## config.mk

```make
export PLATFORM = ihp-sg13g2
export DESIGN_NAME = ide_xfer_engine
export DESIGN_NICKNAME = d
export VERILOG_FILES = /design/src/rtl/ide_xfer_engine.sv
export SDC_FILE = /design/constraint.sdc
export NUM_CORES = 1
export LEC_CHECK = 0
export BUFFER_PORTS_ARGS = -buffer_cell sg13g2_buf_2
export CORE_MARGIN = 24
export CORE_UTILIZATION = 50
export CTS_BUF_LIST = sg13g2_buf_4 sg13g2_buf_8
export DETAILED_ROUTE_END_ITERATION = 12
export GPL_ROUTABILITY_DRIVEN = 0
export GPL_TIMING_DRIVEN = 0
export PLACE_DENSITY = 0.9
export SYNTH_ARGS = -nofsm -noshare
export SYNTH_HDL_FRONTEND = slang
export SYNTH_SLANG_ARGS = --single-unit
```

## constraint.sdc

```tcl
create_clock -name clk -period 1.4 [get_ports clk]
set_input_delay 0 -clock clk [delete_from_list [all_inputs] [get_ports clk]]
set_output_delay 0 -clock clk [all_outputs]
set_load 0.01 [all_outputs]
```

## src/rtl/ide_xfer_engine.sv

```systemverilog
// IDE device-side data-port transfer engine: sequences PIO and multiword-DMA
// transfers between the host data register and a 1-cycle-latency sector buffer.
module ide_xfer_engine #(
   parameter int ADDR_W    = 8,
   parameter int DATA_W    = 16,
   parameter int DMA_BURST = 16
) (
   input  logic              clk,
   input  logic              rst_,
   input  logic              start,
   input  logic              abort,
   input  logic              dir,
   input  logic              dma_mode,
   input  logic [ADDR_W:0]   count,
   input  logic              dior_in,
   input  logic              diow_in,
   input  logic              dmack_in,
   input  logic              data_sel,
   input  logic [DATA_W-1:0] bus_wdata,
   output logic [DATA_W-1:0] bus_rdata,
   output logic              drq,
   output logic              dmarq,
   output logic              iowait,
   output logic [ADDR_W-1:0] buf_addr,
   output logic [DATA_W-1:0] buf_wdata,
   output logic              buf_we,
   input  logic [DATA_W-1:0] buf_rdata,
   output logic [ADDR_W:0]   pos,
   output logic              busy,
   output logic              done,
   output logic              overrun
);

   localparam int BW = (DMA_BURST < 2) ? 1 : $clog2(DMA_BURST + 1);

   typedef enum logic [2:0] {S_IDLE, S_PIO, S_DMA_REQ, S_DMA_PAUSE, S_DONE} state_t;

   state_t          state, state_n;
   logic            dir_q;
   logic [ADDR_W:0] count_q;
   logic [ADDR_W:0] pos_n, pos_inc;
   logic [BW-1:0]   burst, burst_n;
   logic            dior_q, diow_q;
   logic [1:0]      wait_cnt;
   logic            rd_rise, wr_rise, strobe, word_evt, stray, accept, last;
   logic            busy_n, rd_dir_n, wr_evt;

   // Strobe edge detection and next-state / datapath decisions
   always_comb begin
      rd_rise  = dior_in & ~dior_q;
      wr_rise  = diow_in & ~diow_q;
      strobe   = dir_q ? wr_rise : rd_rise;
      pos_inc  = pos + 1'b1;
      last     = (pos_inc == count_q);
      word_evt = 1'b0;
      stray    = 1'b0;
      accept   = 1'b0;
      state_n  = state;
      pos_n    = pos;
      burst_n  = burst;
      case (state)
         S_IDLE: begin
            stray = (rd_rise | wr_rise) & (data_sel | ~dmack_in);
            if (start) begin
               accept  = 1'b1;
               pos_n   = '0;
               burst_n = '0;
               if (count == '0)   state_n = S_DONE;
               else if (dma_mode) state_n = S_DMA_REQ;
               else               state_n = S_PIO;
            end
         end
         S_PIO: begin
            word_evt = strobe & data_sel;
            if (word_evt) begin
               pos_n = pos_inc;
               if (last) state_n = S_DONE;
            end
         end
         S_DMA_REQ: begin
            word_evt = strobe & ~dmack_in;
            if (word_evt) begin
               pos_n   = pos_inc;
               burst_n = burst + 1'b1;
               if (last)                            state_n = S_DONE;
               else if (burst_n == BW'(DMA_BURST)) state_n = S_DMA_PAUSE;
            end
         end
         S_DMA_PAUSE: begin
            stray = (rd_rise | wr_rise) & ~dmack_in;
            if (dmack_in) begin
               state_n = S_DMA_REQ;
               burst_n = '0;
            end
         end
         S_DONE: state_n = S_IDLE;
         default: state_n = S_IDLE;
      endcase
      // Abort overrides everything, including a start or a word in the same cycle
      if (abort) begin
         state_n  = S_IDLE;
         pos_n    = pos;
         burst_n  = burst;
         accept   = 1'b0;
         word_evt = 1'b0;
      end
      wr_evt   = word_evt & dir_q;
      busy_n   = (state_n == S_PIO) || (state_n == S_DMA_REQ) || (state_n == S_DMA_PAUSE);
      rd_dir_n = accept ? ~dir : ~dir_q;
      drq      = (state == S_PIO);
      dmarq    = (state == S_DMA_REQ);
      busy     = (state == S_PIO) || (state == S_DMA_REQ) || (state == S_DMA_PAUSE);
      iowait   = (wait_cnt != 2'd0);
   end

   // State, position and registered bus/buffer outputs
   always_ff @(posedge clk) begin
      if (!rst_) begin
         state     <= S_IDLE;
         dir_q     <= 1'b0;
         count_q   <= '0;
         pos       <= '0;
         burst     <= '0;
         dior_q    <= 1'b1;
         diow_q    <= 1'b1;
         wait_cnt  <= 2'd0;
         bus_rdata <= '0;
         buf_addr  <= '0;
         buf_wdata <= '0;
         buf_we    <= 1'b0;
         done      <= 1'b0;
         overrun   <= 1'b0;
      end else begin
         state     <= state_n;
         pos       <= pos_n;
         burst     <= burst_n;
         dior_q    <= dior_in;
         diow_q    <= diow_in;
         bus_rdata <= buf_rdata;
         buf_we    <= wr_evt;
         done      <= (state == S_DONE) & ~abort;
         if (accept) begin
            dir_q   <= dir;
            count_q <= count;
            overrun <= 1'b0;
         end else if (stray) begin
            overrun <= 1'b1;
         end
         if (wr_evt) buf_wdata <= bus_wdata;
         // Writes present the pre-increment address; otherwise prefetch the next word
         buf_addr <= wr_evt ? pos[ADDR_W-1:0] : pos_n[ADDR_W-1:0];
         // Hold IORDY low for the two cycles the read prefetch takes
         if (busy_n && rd_dir_n && (accept || (pos_n != pos))) wait_cnt <= 2'd2;
         else if (!busy_n)                                     wait_cnt <= 2'd0;
         else if (wait_cnt != 2'd0)                            wait_cnt <= wait_cnt - 2'd1;
      end
   end

endmodule

```

# Word-level counts from Yosys, hierarchy flattened
# Cells that the tools add are included.
[op_classes]
addsub = 3
n_eq_ne = 14
n_mux = 32
n_bitwise = 18
reduce_logical = 14
[ops]
columns = ["cell", "count"]
rows = [
  ["$mux 9", 4],
  ["$mux 3", 9],
  ["$pmux 9 s3", 1],
  ["$mux 5", 3],
  ["$pmux 5 s3", 1],
  ["$eq 3x2->1 const B", 4],
  ["$pmux 3 s4", 1],
  ["$add 9x1->9 const B", 1],
  ["$eq 9x9->1", 1],
  ["$logic_not 9->1", 1],
  ["$ne 9x9->1", 1],
  ["$and 1x1->1", 8],
  ["$mux 2", 4],
  ["$mux 8", 1],
  ["$not 1->1", 8],
  ["$eq 3x1->1 const B", 2],
  ["$mux 1", 6],
  ["$add 5x1->5 const B", 1],
  ["$eq 5x5->1 const B", 1],
  ["$logic_or 1x1->1", 5],
  ["$reduce_and 5->1", 1],
  ["$ne 2x2->1 const B", 2],
  ["$pmux 1 s2", 2],
  ["$eq 3x3->1 const B", 1],
  ["other kinds (10)", 12],
]
[word_totals]
regBits = 74
input_bits = 51
output_inout_bits = 56
elab_cells = 96

# Longest topological paths before layout
# Gate-level depths: netlist (run 1).
[depth]
ltp_word = 13
depth_mapped = 10
mapped_depth_nobuf = 6

# Worst setup path after synthesis (run 1)
# OpenSTA, ideal clock, no wires.
[synth_path]
path_type = "reg-to-reg"
from = "reg pos[2]"
to = "reg state[2]"
setup_ns = 0.126
arrival_time_ns = 1.179
t_required_ns = 1.274
path_slack_ns = 0.095
path_stages_with_launch = 8
n_path_buf = 1
period_less_slack_ns = 1.305
path_cell_list = "dfrbpq_1 > and4_1 > buf_8 > nand4_1 > xnor2_1 > nor4_2 > nand4_1 > a21oi_1"
[synth_between]
elab_chain_len = 6
elab_cells_between_ends = 8
classes_between = "1 x add/sub; 1 x eq/ne; 6 x mux"
[synth_lines]
columns = ["element", "line", "rtl"]
rows = [
  ["start, declared", "28", "output logic [ADDR_W:0] pos,"],
  ["start signal, assigned", "135", "pos <= pos_n;"],
  ["$add 9x1->9 *", "53", "pos_inc = pos + 1'b1;"],
  ["$eq 9x9->1 *", "54", "last = (pos_inc == count_q);"],
  ["$mux 3, on equally long branches", "85, 77", ""],
  ["$mux 3, on equally long branches", "82, 75", ""],
  ["$pmux 3 s4 *", "61", "case (state)"],
  ["$mux 3 *", "100", "if (abort) begin"],
  ["end signal, assigned", "134", "state <= state_n;"],
  ["end, declared", "38", "state_t state, state_n;"],
]
# Every way passes the cells marked *; elsewhere a longest branch is shown, timed or not.
# A chain may end at the register's enable or synchronous reset.

# Final worst setup path (run 1)
[layout_path]
from = "reg pos[1]"
to = "reg wait_cnt[1]"
[layout_between]
elab_chain_len = 12
elab_cells_between_ends = 25
classes_between = "1 x add/sub; 6 x eq/ne; 13 x mux; 5 x reduce/logical"
[layout_lines]
columns = ["element", "line", "rtl"]
rows = [
  ["$add 9x1->9", "53", ""],
  ["$eq 9x9->1", "54", ""],
  ["$mux 3, on equally long branches", "85, 77", ""],
  ["$mux 3, on equally long branches", "82, 75", ""],
  ["$pmux 3 s4", "61", ""],
  ["$mux 3", "100", ""],
  ["$eq 3x1->1 / $eq 3x2->1 (equally long branches)", "108", "busy_n = (state_n == S_PIO) || (state_n == S_DMA_REQ) || (state_n == S_DMA_PAUSE);"],
  ["$logic_or 1x1->1 (2 in a row)", "108", ""],
  ["$logic_and 1x1->1 (2 in a row)", "153", "if (busy_n && rd_dir_n && (accept || (pos_n != pos))) wait_cnt <= 2'd2;"],
  ["$ne 3x2->1 (no line) / $mux 2 (equally long branches)", "-", ""],
  ["end signal, assigned", "155", "else if (wait_cnt != 2'd0) wait_cnt <= wait_cnt - 2'd1;"],
  ["end, declared", "44", "logic [1:0] wait_cnt;"],
]
# Several ways; a longest one is shown, not always the timed one.

==> impl_metrics.toml, run 1 <==
[run_status]
status = "finished with violations"
violations = "max-fanout violations, negative setup slack"

[route]
dr_wl_metal4_um = 2739
drtPass1Iterations = 4
metal3_wirelength_um = 9106
antenna_left = 0
drc = 0
vias = 4792
drt_iter0_markers = 483
drt-vias-per-instance = 6.240
wl_metal2_um = 12440
wire_per_inst_um = 31.70
wl_um = 24340

[timing]
max_slew.worst_pin.slew_ns = 0.3010
skew_ns = 0.006355
hold_violations = 0
setup_violations = 21
finalCritPeriodShare = 1.137
finalWorstSetupSlack_ns = -0.1925
drv_fanout = 1
hold_ws_ns = 0.1031
fmax_ghz = 0.6279
maxSlewHeadroom = 0.8800
fin_crit_ns = 1.592
fin_tns_setup_ns = -1.200
grt_setup_unrepaired = "true"
final_max_slew_viol_count = 0

[placement]
dpl.hpwl_um = 13140
dp_cells = 644
portBuffers = 106
placed_area_um2 = 8669
pre_cts_slack_ns = -0.4128

[layout]
final_area_um2 = 11130
area.growth.synth_to_final_pct = 58.89
layout_common_cells = "buf_2 (123), tiehi (74), dfrbpq_1 (65)"
drive_gt1_frac = 0.3359
layout_commonest_cell = "buf_2"
nNetsFinal = 815
fillers = 449
antenna_cells = 0
utilization = 0.8310
fin_cells = 768

[cts]
cts_root_buf = "buf_4"
cts_num_sinks = 74
clk_pin_slew_worst_paths_ns = 0.04
cts-buffers-inserted = 17
htree_num_levels = 4
cts_buffer_depth = 2
tritoncts = "done"
clk_latency_ns = 0.34

[setup_path]
worstPathRequired_ns = 1.62
worstPathMaxFanout = 5
cpMostUsedCell = "buf_2"
crit_path_end_kind = "register"
cp.arrival_ns = 1.81
max_stage_delay_ns = 0.22
crit_type = "register to register"
crit_buf_inv = 4
startpoint_type = "register"
crit_family = "simple AND/OR/NAND/NOR gates"
slowest_stage = "dfrbpq_2"
crit_chain = "buf_16 > and4_2 > nand4_1 > buf_2 > xnor2_1 > nor4_2 > buf_2 > buf_1 > nand3_1 > and4_1"
rrSetupSlack_ns = -0.19

[grt]
grt_pass1_vias = 4314
grt_pass1_wl_um = 31990
grt.total_usage = 0.1020
grt_antenna_before_repair = 0
gr-total-overflow = 0
grt_max_degree = 17

[yosys]
syn-cell-area_um2 = 7004
yosysWarnings = 1
synth.avg_cell_area_um2 = 15.88
synth-seq-cells = 74
synth.distinct_cells = 37
netlist_instances = 441
yosysSeqAreaShare = 0.5176
synthFlopType = "dfrbpq_1"

[die]
initial_core_util = 0.5230
die_h_um = 166.4
die-area_um2 = 27670
fp-row-count = 30
io_pins = 107
die_w_um = 166.4
nWellTaps = 0
core_um2 = 13390

[job]
drv_cap = 0

[power_and_ir_drop]
p_per_area_nw_per_um2 = 439.6
power_mw = 4.891
cellLeakagePower_nw = 253.9
vdd_ir_drop_max_v = 0.01066

[worst_hold_path]
min_path_type = "primary input to register"
cell type report:
cell class	count	area [µm²]	share of cell area
plain buffers	24	310.3	0.02788
clock buffers	17	391.9	0.03522
clock inverters	6	32.66	0.002935
inverters	10	56.25	0.005055
multi-input cells	329	3362	0.3021
flip-flops and latches	74	3642	0.3272
tie cells	74	537.1	0.04826
repair buffers	234	2796	0.2513
per-layer routing:
layer | vias to the layer above | track usage | part of all wire
Metal1 | 2123 | - | -
Metal2 | 2260 | 0.2824 | 0.51
Metal3 | 399 | 0.1320 | 0.37
Metal4 | 10 | 0.01261 | 0.11
Metal5 | - | 0 | 0.0023
cells in the mapped netlist (5+ instances only):
cell / n / area, µm²
and2_1: 30 / 272.2
nor3_1: 7 / 63.50
buf_2: 6 / 54.43
nand3_1: 8 / 72.58
inv_1: 10 / 54.43
nand2_1: 69 / 500.8
buf_4: 5 / 72.58
and3_1: 5 / 63.50
o21ai_1: 27 / 244.9
a21oi_1: 61 / 553.4
buf_1: 13 / 94.35
nand4_1: 8 / 87.09
nand2b_1: 27 / 244.9
nor2_1: 29 / 210.5
nor2b_1: 16 / 145.2
dfrbpq_1: 74 / 3625
kinds of logic after synthesis:
family | count (synthesis) | share of synthesized area
flops | 74 | 0.5176
simple gates | 222 | 0.2798
mux | 3 | 0.007772
xor+xnor | 6 | 0.01244
compound gates | 98 | 0.1318
buf+inv | 37 | 0.04948
other cells | 1 | 0.001036
worst min-delay path, stage by stage:
cell,delay (ns)
buf_2,0.11
nand2_1,0.07
a22oi_1,0.08
nor3_1,0.06
nor2_1,0.06
nor3_1,0.04
sequential cells by signal, indices dropped and copies added, names as in the netlist:
signal / count
dior_q: 1
state: 3
count_q: 9
burst: 5
buf_we: 1
wait_cnt: 2
diow_q: 1
pos: 9
done: 1
buf_wdata: 16
dir_q: 1
overrun: 1
buf_addr: 8
bus_rdata: 16
power by group:
| part | total, mW | internal (mW) | switching [mW] |
|---|---|---|---|
| logic | 0.463 | 0.235 | 0.228 |
| registers | 2.93 | 2.90 | 0.0215 |
| clock network | 1.50 | 0.875 | 0.628 |
| total | 4.89 | 4.01 | 0.877 |
path summary, 6_finish.rpt:
| check | start | endpoint | cells after the start |
|---|---|---|---|
| max reg2reg | pos[1]$_SDFF_PN0_ | wait_cnt[1]$_SDFFE_PN0P_ | 10 |
| max | pos[1]$_SDFF_PN0_ | wait_cnt[1]$_SDFFE_PN0P_ | 10 |
| min | dmack_in | overrun$_SDFFE_PP0P_ | 6 |
| min reg2reg | buf_wdata[3]$_SDFFE_PN0P_ | buf_wdata[3]$_SDFFE_PN0P_ | 2 |
what timing repair did:
item,4_1_cts,5_1_grt
endpoints found under the setup margin,48,51
hold endpoints to repair,50,0
hold buffers,52,0
pin swaps,39,39
gates resized for setup,83,71
setup buffers,32,22
(Power assumes the default switching activity.)
==> run 2: changes to the inputs <==
--- a/config.mk
+++ b/config.mk
@@ -6,6 +6,7 @@
 export NUM_CORES = 1
 export LEC_CHECK = 0
 export BUFFER_PORTS_ARGS = -buffer_cell sg13g2_buf_2
+export CORE_ASPECT_RATIO = 0.6
 export CORE_MARGIN = 24
 export CORE_UTILIZATION = 50
 export CTS_BUF_LIST = sg13g2_buf_4 sg13g2_buf_8
==> impl_metrics.toml, run 2 (synthesis gave the netlist of run 1 again) <==
[run_status]
status = "finished with violations"
violations = "max-fanout violations, negative setup slack"

[layout]
area.growth.synth_to_final_pct = 59.43
utilization = 0.8414
layout_commonest_cell = "buf_2"
multiInputGateArea_um2 = 3293
fin_cells = 785
final_area_um2 = 11170
regArea_um2 = 3642
nNetsFinal = 832
fillers = 454
drive_gt1_frac = 0.3121
antenna_cells = 0
layout_common_cells = "buf_2 (125), buf_1 (78), tiehi (74)"
top_regs = "buf_wdata (16), bus_rdata (16)"

[setup_path]
rr_worst_depth = 10
r2r-end = "buf_addr[1]$_SDFF_PN0_"
rrSetupSlack_ns = -0.07
worstPathMaxFanout = 6
max_stage_delay_ns = 0.20
worstPathRequired_ns = 1.49
crit_path_end_kind = "register"
cpMostUsedCell = "buf_8"
slowest_stage = "dfrbpq_2"
worstReg2RegStart = "state[2]$_SDFF_PN0_"
crit_type = "register to register"
crit_chain = "nand2b_2 > or3_1 > a221oi_1 > buf_2 > buf_8 > buf_8 > nor2b_2 > buf_8 > nand2_1 > a21oi_1"
startpoint_type = "register"
cp.arrival_ns = 1.56

[timing]
maxSlewHeadroom = 0.8954
grt_setup_unrepaired = "true"
hold_ws_ns = 0.03533
setup_violations = 23
finalWorstSetupSlack_ns = -0.06907
max_slew.worst_pin.slew_ns = 0.2622
final_max_slew_viol_count = 0
hold_violations = 0
drv_fanout = 1
skew_ns = 0.005006
finalCritPeriodShare = 1.049
fin_crit_ns = 1.469
fmax_ghz = 0.6807

[cts]
tritoncts = "done"
cts_root_buf = "buf_8"
cts_buffer_depth = 2
cts_num_sinks = 74
clk_latency_ns = 0.23
cts-buffers-inserted = 17
clk_pin_slew_worst_paths_ns = 0.03
htree_num_levels = 4

[placement]
dpl.hpwl_um = 14150
portBuffers = 106
placed_area_um2 = 8669
dp_cells = 644

[power_and_ir_drop]
seqPwrFrac = 0.601
p_int_mw = 4.044
power_mw = 4.873
power_frac_comb = 0.094
sw_frac_of_total = 0.1700
clock_power_share = 0.305
cellLeakagePower_nw = 241.9
power.switching_mw = 0.8283
p_per_area_nw_per_um2 = 436.4
vdd_ir_drop_max_v = 0.01761

[grt]
grt_max_degree = 17
grt_pass1_wl_um = 30270
gr-total-overflow = 0
grt.total_usage = 0.09615
grt_antenna_before_repair = 0
grt_pass1_vias = 4293

[route]
vias = 4402
wl_um = 21540
metal3_wirelength_um = 9136
drt_iter0_markers = 434
dr_wl_metal4_um = 1386
antenna_left = 0
drc = 0
drt-vias-per-instance = 5.608
drtPass1Iterations = 4
wire_per_inst_um = 27.44
wl_metal2_um = 10960

[worst_hold_path]
hold_path.startpoint = "dma_mode"
hold_end = "state[0]$_SDFF_PN0_"
min_path_type = "primary input to register"
holdPathStages = 4

[die]
initial_core_util = 0.5278
die_h_um = 139.7
fp-row-count = 23
die_w_um = 200.8
core_um2 = 13270
io_pins = 107
nWellTaps = 0
die-area_um2 = 28050

[job]
drv_cap = 0
==> run 2: cell types whose count changed in the layout (fill, tap and decap cells not counted), moves of 3 or more <==
cell / before / now
a21oi_1: 34 / 38
a21oi_2: 28 / 24
nand2_1: 37 / 44
buf_1: 55 / 78
nand2_2: 33 / 26
dlygate4sd3_1: 52 / 44
buf_4: 4 / 1
==> run 2: worst max-delay path: cells and delay by family, from the launching register on <==
family | cells | cell delay (ns)
buf+inv | 4 | 0.42
simple gates | 4 | 0.43
compound gates | 2 | 0.27
flops | 1 | 0.20
==> run 2: per-layer routing <==
layer | vias to the layer above | share of wire | global-route usage
Metal5 | - | 0.0027 | 0
Metal4 | 11 | 0.064 | 0.001890
Metal3 | 240 | 0.42 | 0.1518
Metal2 | 1992 | 0.51 | 0.2402
Metal1 | 2159 | - | -
==> run 2: final cells by class <==
cell class,count,share of cell area
sequential,74,0.3261
inverter,10,0.005362
clock inverter,6,0.002925
tie,74,0.04810
timing repair buffer,250,0.2519
buffer,25,0.03477
clock buffer,17,0.03591
multi-input combinational,329,0.2949
==> run 2: how the worst max path moves through the flow <==
stage	from	end	slack [ns]	depth (start not counted)
3_5_place_dp	state[1]$_SDFF_PN0_	buf_addr[4]$_SDFF_PN0_	-0.55	12
5_1_grt	state[2]$_SDFF_PN0_	buf_addr[1]$_SDFF_PN0_	-0.15	10
6_report	state[2]$_SDFF_PN0_	buf_addr[1]$_SDFF_PN0_	-0.07	10
3_3_place_gp	pos[2]$_SDFF_PN0_	state[0]$_SDFF_PN0_	-0.16	6
2_1_floorplan	pos[2]$_SDFF_PN0_	state[2]$_SDFF_PN0_	0.09	7
4_1_cts	state[2]$_SDFF_PN0_	pos[8]$_SDFF_PN0_	-0.08	10
==> run 2: through the flow <==
stage | setup WS, ns | TNS [ns]
6_report | -0.06907 | -0.9278
5_1_grt | -0.1481 | -2.988
4_1_cts | -0.08277 | -0.8077
3_5_place_dp | -0.5496 | -12.84
3_3_place_gp | -0.1631 | -3.620
2_1_floorplan | 0.09477 | 0
==> run 2: power groups by stage <==
| stage | Combinational (mW) | Clock [mW] | Sequential, mW |
|---|---|---|---|
| 6_report | 0.457 | 1.49 | 2.93 |
| 3_5_place_dp | 0.296 | 0 | 2.95 |
| 5_1_grt | 0.490 | 1.59 | 2.93 |
| 2_1_floorplan | 0.156 | 0 | 2.95 |
| 4_1_cts | 0.400 | 1.50 | 2.93 |
| 3_3_place_gp | 0.269 | 0 | 2.95 |
==> run 2: timing repair <==
item | 4_1_cts | 5_1_grt
setup endpoints to repair | 52 | 44
setup buffers | 45 | 34
gates resized for setup | 99 | 45
hold buffers | 44 | 0
pin swaps | 37 | 25
endpoints found under the hold margin | 44 | 0
gates cloned | 0 | 0
==> run 3: changes to the inputs <==
--- a/config.mk
+++ b/config.mk
@@ -13,7 +13,7 @@
 export DETAILED_ROUTE_END_ITERATION = 12
 export GPL_ROUTABILITY_DRIVEN = 0
 export GPL_TIMING_DRIVEN = 0
-export PLACE_DENSITY = 0.9
+export PLACE_DENSITY = 0.79
 export SYNTH_ARGS = -nofsm -noshare
 export SYNTH_HDL_FRONTEND = slang
 export SYNTH_SLANG_ARGS = --single-unit
==> constraint.sdc (replaced) <==
create_clock -name clk -period 1.52 [get_ports clk]
set_input_delay 0 -clock clk [delete_from_list [all_inputs] [get_ports clk]]
set_output_delay 0 -clock clk [all_outputs]
set_load 0.01 [all_outputs]
==> impl_metrics.toml, run 3 (synthesis gave the netlist of run 1 again) <==
[run_status]
status = "finished with violations"
violations = "max-fanout violations"

[setup_path]
worstSetupStartpoint = "state[2]$_SDFF_PN0_"
startpoint_type = "register"
crit_path_end_kind = "register"
worstPathRequired_ns = 1.62
cpMostUsedCell = "buf_1"
crit_family = "buffers and inverters"
worstPathMaxFanout = 8
crit_chain = "buf_8 > nand2b_1 > nand3b_1 > a221oi_1 > buf_2 > buf_1 > nand2_2 > buf_1 > buf_4 > nand2_1 > a21oi_2"
crit_buf_inv = 5
rrSetupSlack_ns = 0.06
rr_worst_depth = 11
cp_num_cells = 11
cp.arrival_ns = 1.56
r2r-end = "buf_wdata[13]$_SDFFE_PN0P_"
slowest_stage = "dfrbpq_2"
crit_type = "register to register"
cp-endpoint = "buf_wdata[13]$_SDFFE_PN0P_"
max_stage_delay_ns = 0.19
worstReg2RegStart = "state[2]$_SDFF_PN0_"

[power_and_ir_drop]
p_int_mw = 3.694
sw_frac_of_total = 0.1634
clock_power_share = 0.307
power_mw = 4.415
seqPwrFrac = 0.610
vdd_ir_drop_max_v = 0.005220
power.switching_mw = 0.7213
p_per_area_nw_per_um2 = 427.3
cellLeakagePower_nw = 262.8
power_frac_comb = 0.083

[placement]
dpl.hpwl_um = 13700
portBuffers = 106
dp_cells = 644

[worst_hold_path]
min_path_type = "primary input to register"

[route]
drtPass1Iterations = 4
drt_iter0_markers = 304
wire_per_inst_um = 25.28
drc = 0
drt-vias-per-instance = 5.481
antenna_left = 0
wl_um = 18710
vias = 4056

[die]
core_um2 = 13270
die-area_um2 = 28050
nWellTaps = 0
io_pins = 107
die_h_um = 139.7
initial_core_util = 0.5278
fp-row-count = 23
die_w_um = 200.8

[cts]
tritoncts = "done"
htree_num_levels = 4
clk_pin_slew_worst_paths_ns = 0.03
cts_root_buf = "buf_8"
clk_latency_ns = 0.23
cts_buffer_depth = 2
cts-buffers-inserted = 17
cts_num_sinks = 74

[grt]
grt_max_degree = 17
grt_pass1_vias = 4035
grt.total_usage = 0.08711
grt_antenna_before_repair = 0
grt_pass1_wl_um = 27660
gr-total-overflow = 0

[layout]
fillers = 560
layout_common_cells = "buf_2 (115), tiehi (74), dfrbpq_1 (69)"
layout_commonest_cell = "buf_2"
regArea_um2 = 3634
area.growth.synth_to_final_pct = 47.54
multiInputGateArea_um2 = 3114
top_regs = "buf_wdata (16), bus_rdata (16)"
fin_cells = 740
drive_gt1_frac = 0.2500
nNetsFinal = 787
antenna_cells = 0

[timing]
fin_crit_ns = 1.464
finalCritPeriodShare = 0.9628
setup_violations = 0
max_slew.worst_pin.slew_ns = 0.2615
maxSlewHeadroom = 0.8957
skew_ns = 0.003863
hold_ws_ns = 0.02673
drv_fanout = 1
final_max_slew_viol_count = 0
fmax_ghz = 0.6833
hold_violations = 0
grt_setup_unrepaired = "true"

[job]
drv_cap = 0
-- run 3: final cells by class --
class / count / share of cell area
flip-flops and latches: 74 / 0.3517
multi-input cells: 329 / 0.3013
repair buffers: 204 / 0.2177
tie cells: 74 / 0.05198
clock buffers: 17 / 0.03881
plain buffers: 26 / 0.02985
inverters: 10 / 0.005443
clock inverters: 6 / 0.003161
-- run 3: per-stage QoR --
stage	setup slack, ns	cell area (µm²)	utilization	setup TNS (ns)
floorplan	0.2148	7533	-	0
global placement	-0.07256	8495	0.6401	-0.2672
detailed placement	-0.3612	8669	0.6533	-5.534
CTS	0.001603	10030	0.7555	0
global route	-0.02934	10330	0.7786	-0.2340
finish	0.05647	10330	0.7786	0
-- run 3: per-layer routing --
metal | global-route usage | vias up | routed length [µm] | part of all wire
Metal3 | 0.1444 | 162 | 8383 | 0.45
Metal4 | 0.001103 | 5 | 734 | 0.039
Metal5 | 0 | - | 8 | 0.00043
Metal1 | - | 2060 | - | -
Metal2 | 0.2097 | 1829 | 9583 | 0.51
-- run 3: tightest hold or removal path: stages --
cell and delay, ns:
buf_2 0.06, o21ai_1 0.06, inv_1 0.03, a21oi_1 0.06
-- run 3: timing repair --
item | CTS | global route
hold endpoints to repair | 44 | 0
resized for setup | 23 | 40
setup buffers | 14 | 16
hold buffers | 44 | 0
endpoints found under the setup margin | 33 | 37
pin swaps | 8 | 14
-- run 3: worst min path at each step --
stage | start | end | cells past startpoint
final | dma_mode | state[0]$_SDFF_PN0_ | 4
after global routing | dma_mode | state[0]$_SDFF_PN0_ | 4
after CTS | dma_mode | state[0]$_SDFF_PN0_ | 4
after detailed placement | buf_rdata[6] | bus_rdata[6]$_SDFF_PN0_ | 2
after global placement | buf_rdata[0] | bus_rdata[0]$_SDFF_PN0_ | 2
after floorplan | buf_rdata[0] | bus_rdata[0]$_SDFF_PN0_ | 1
-- run 3: power groups by stage --
stage,registers [mW],clock network [mW],logic [mW]
after global placement,2.71,0,0.249
final,2.69,1.35,0.367
after global routing,2.70,1.45,0.400
after detailed placement,2.72,0,0.267
after CTS,2.69,1.36,0.346
after floorplan,2.72,0,0.144
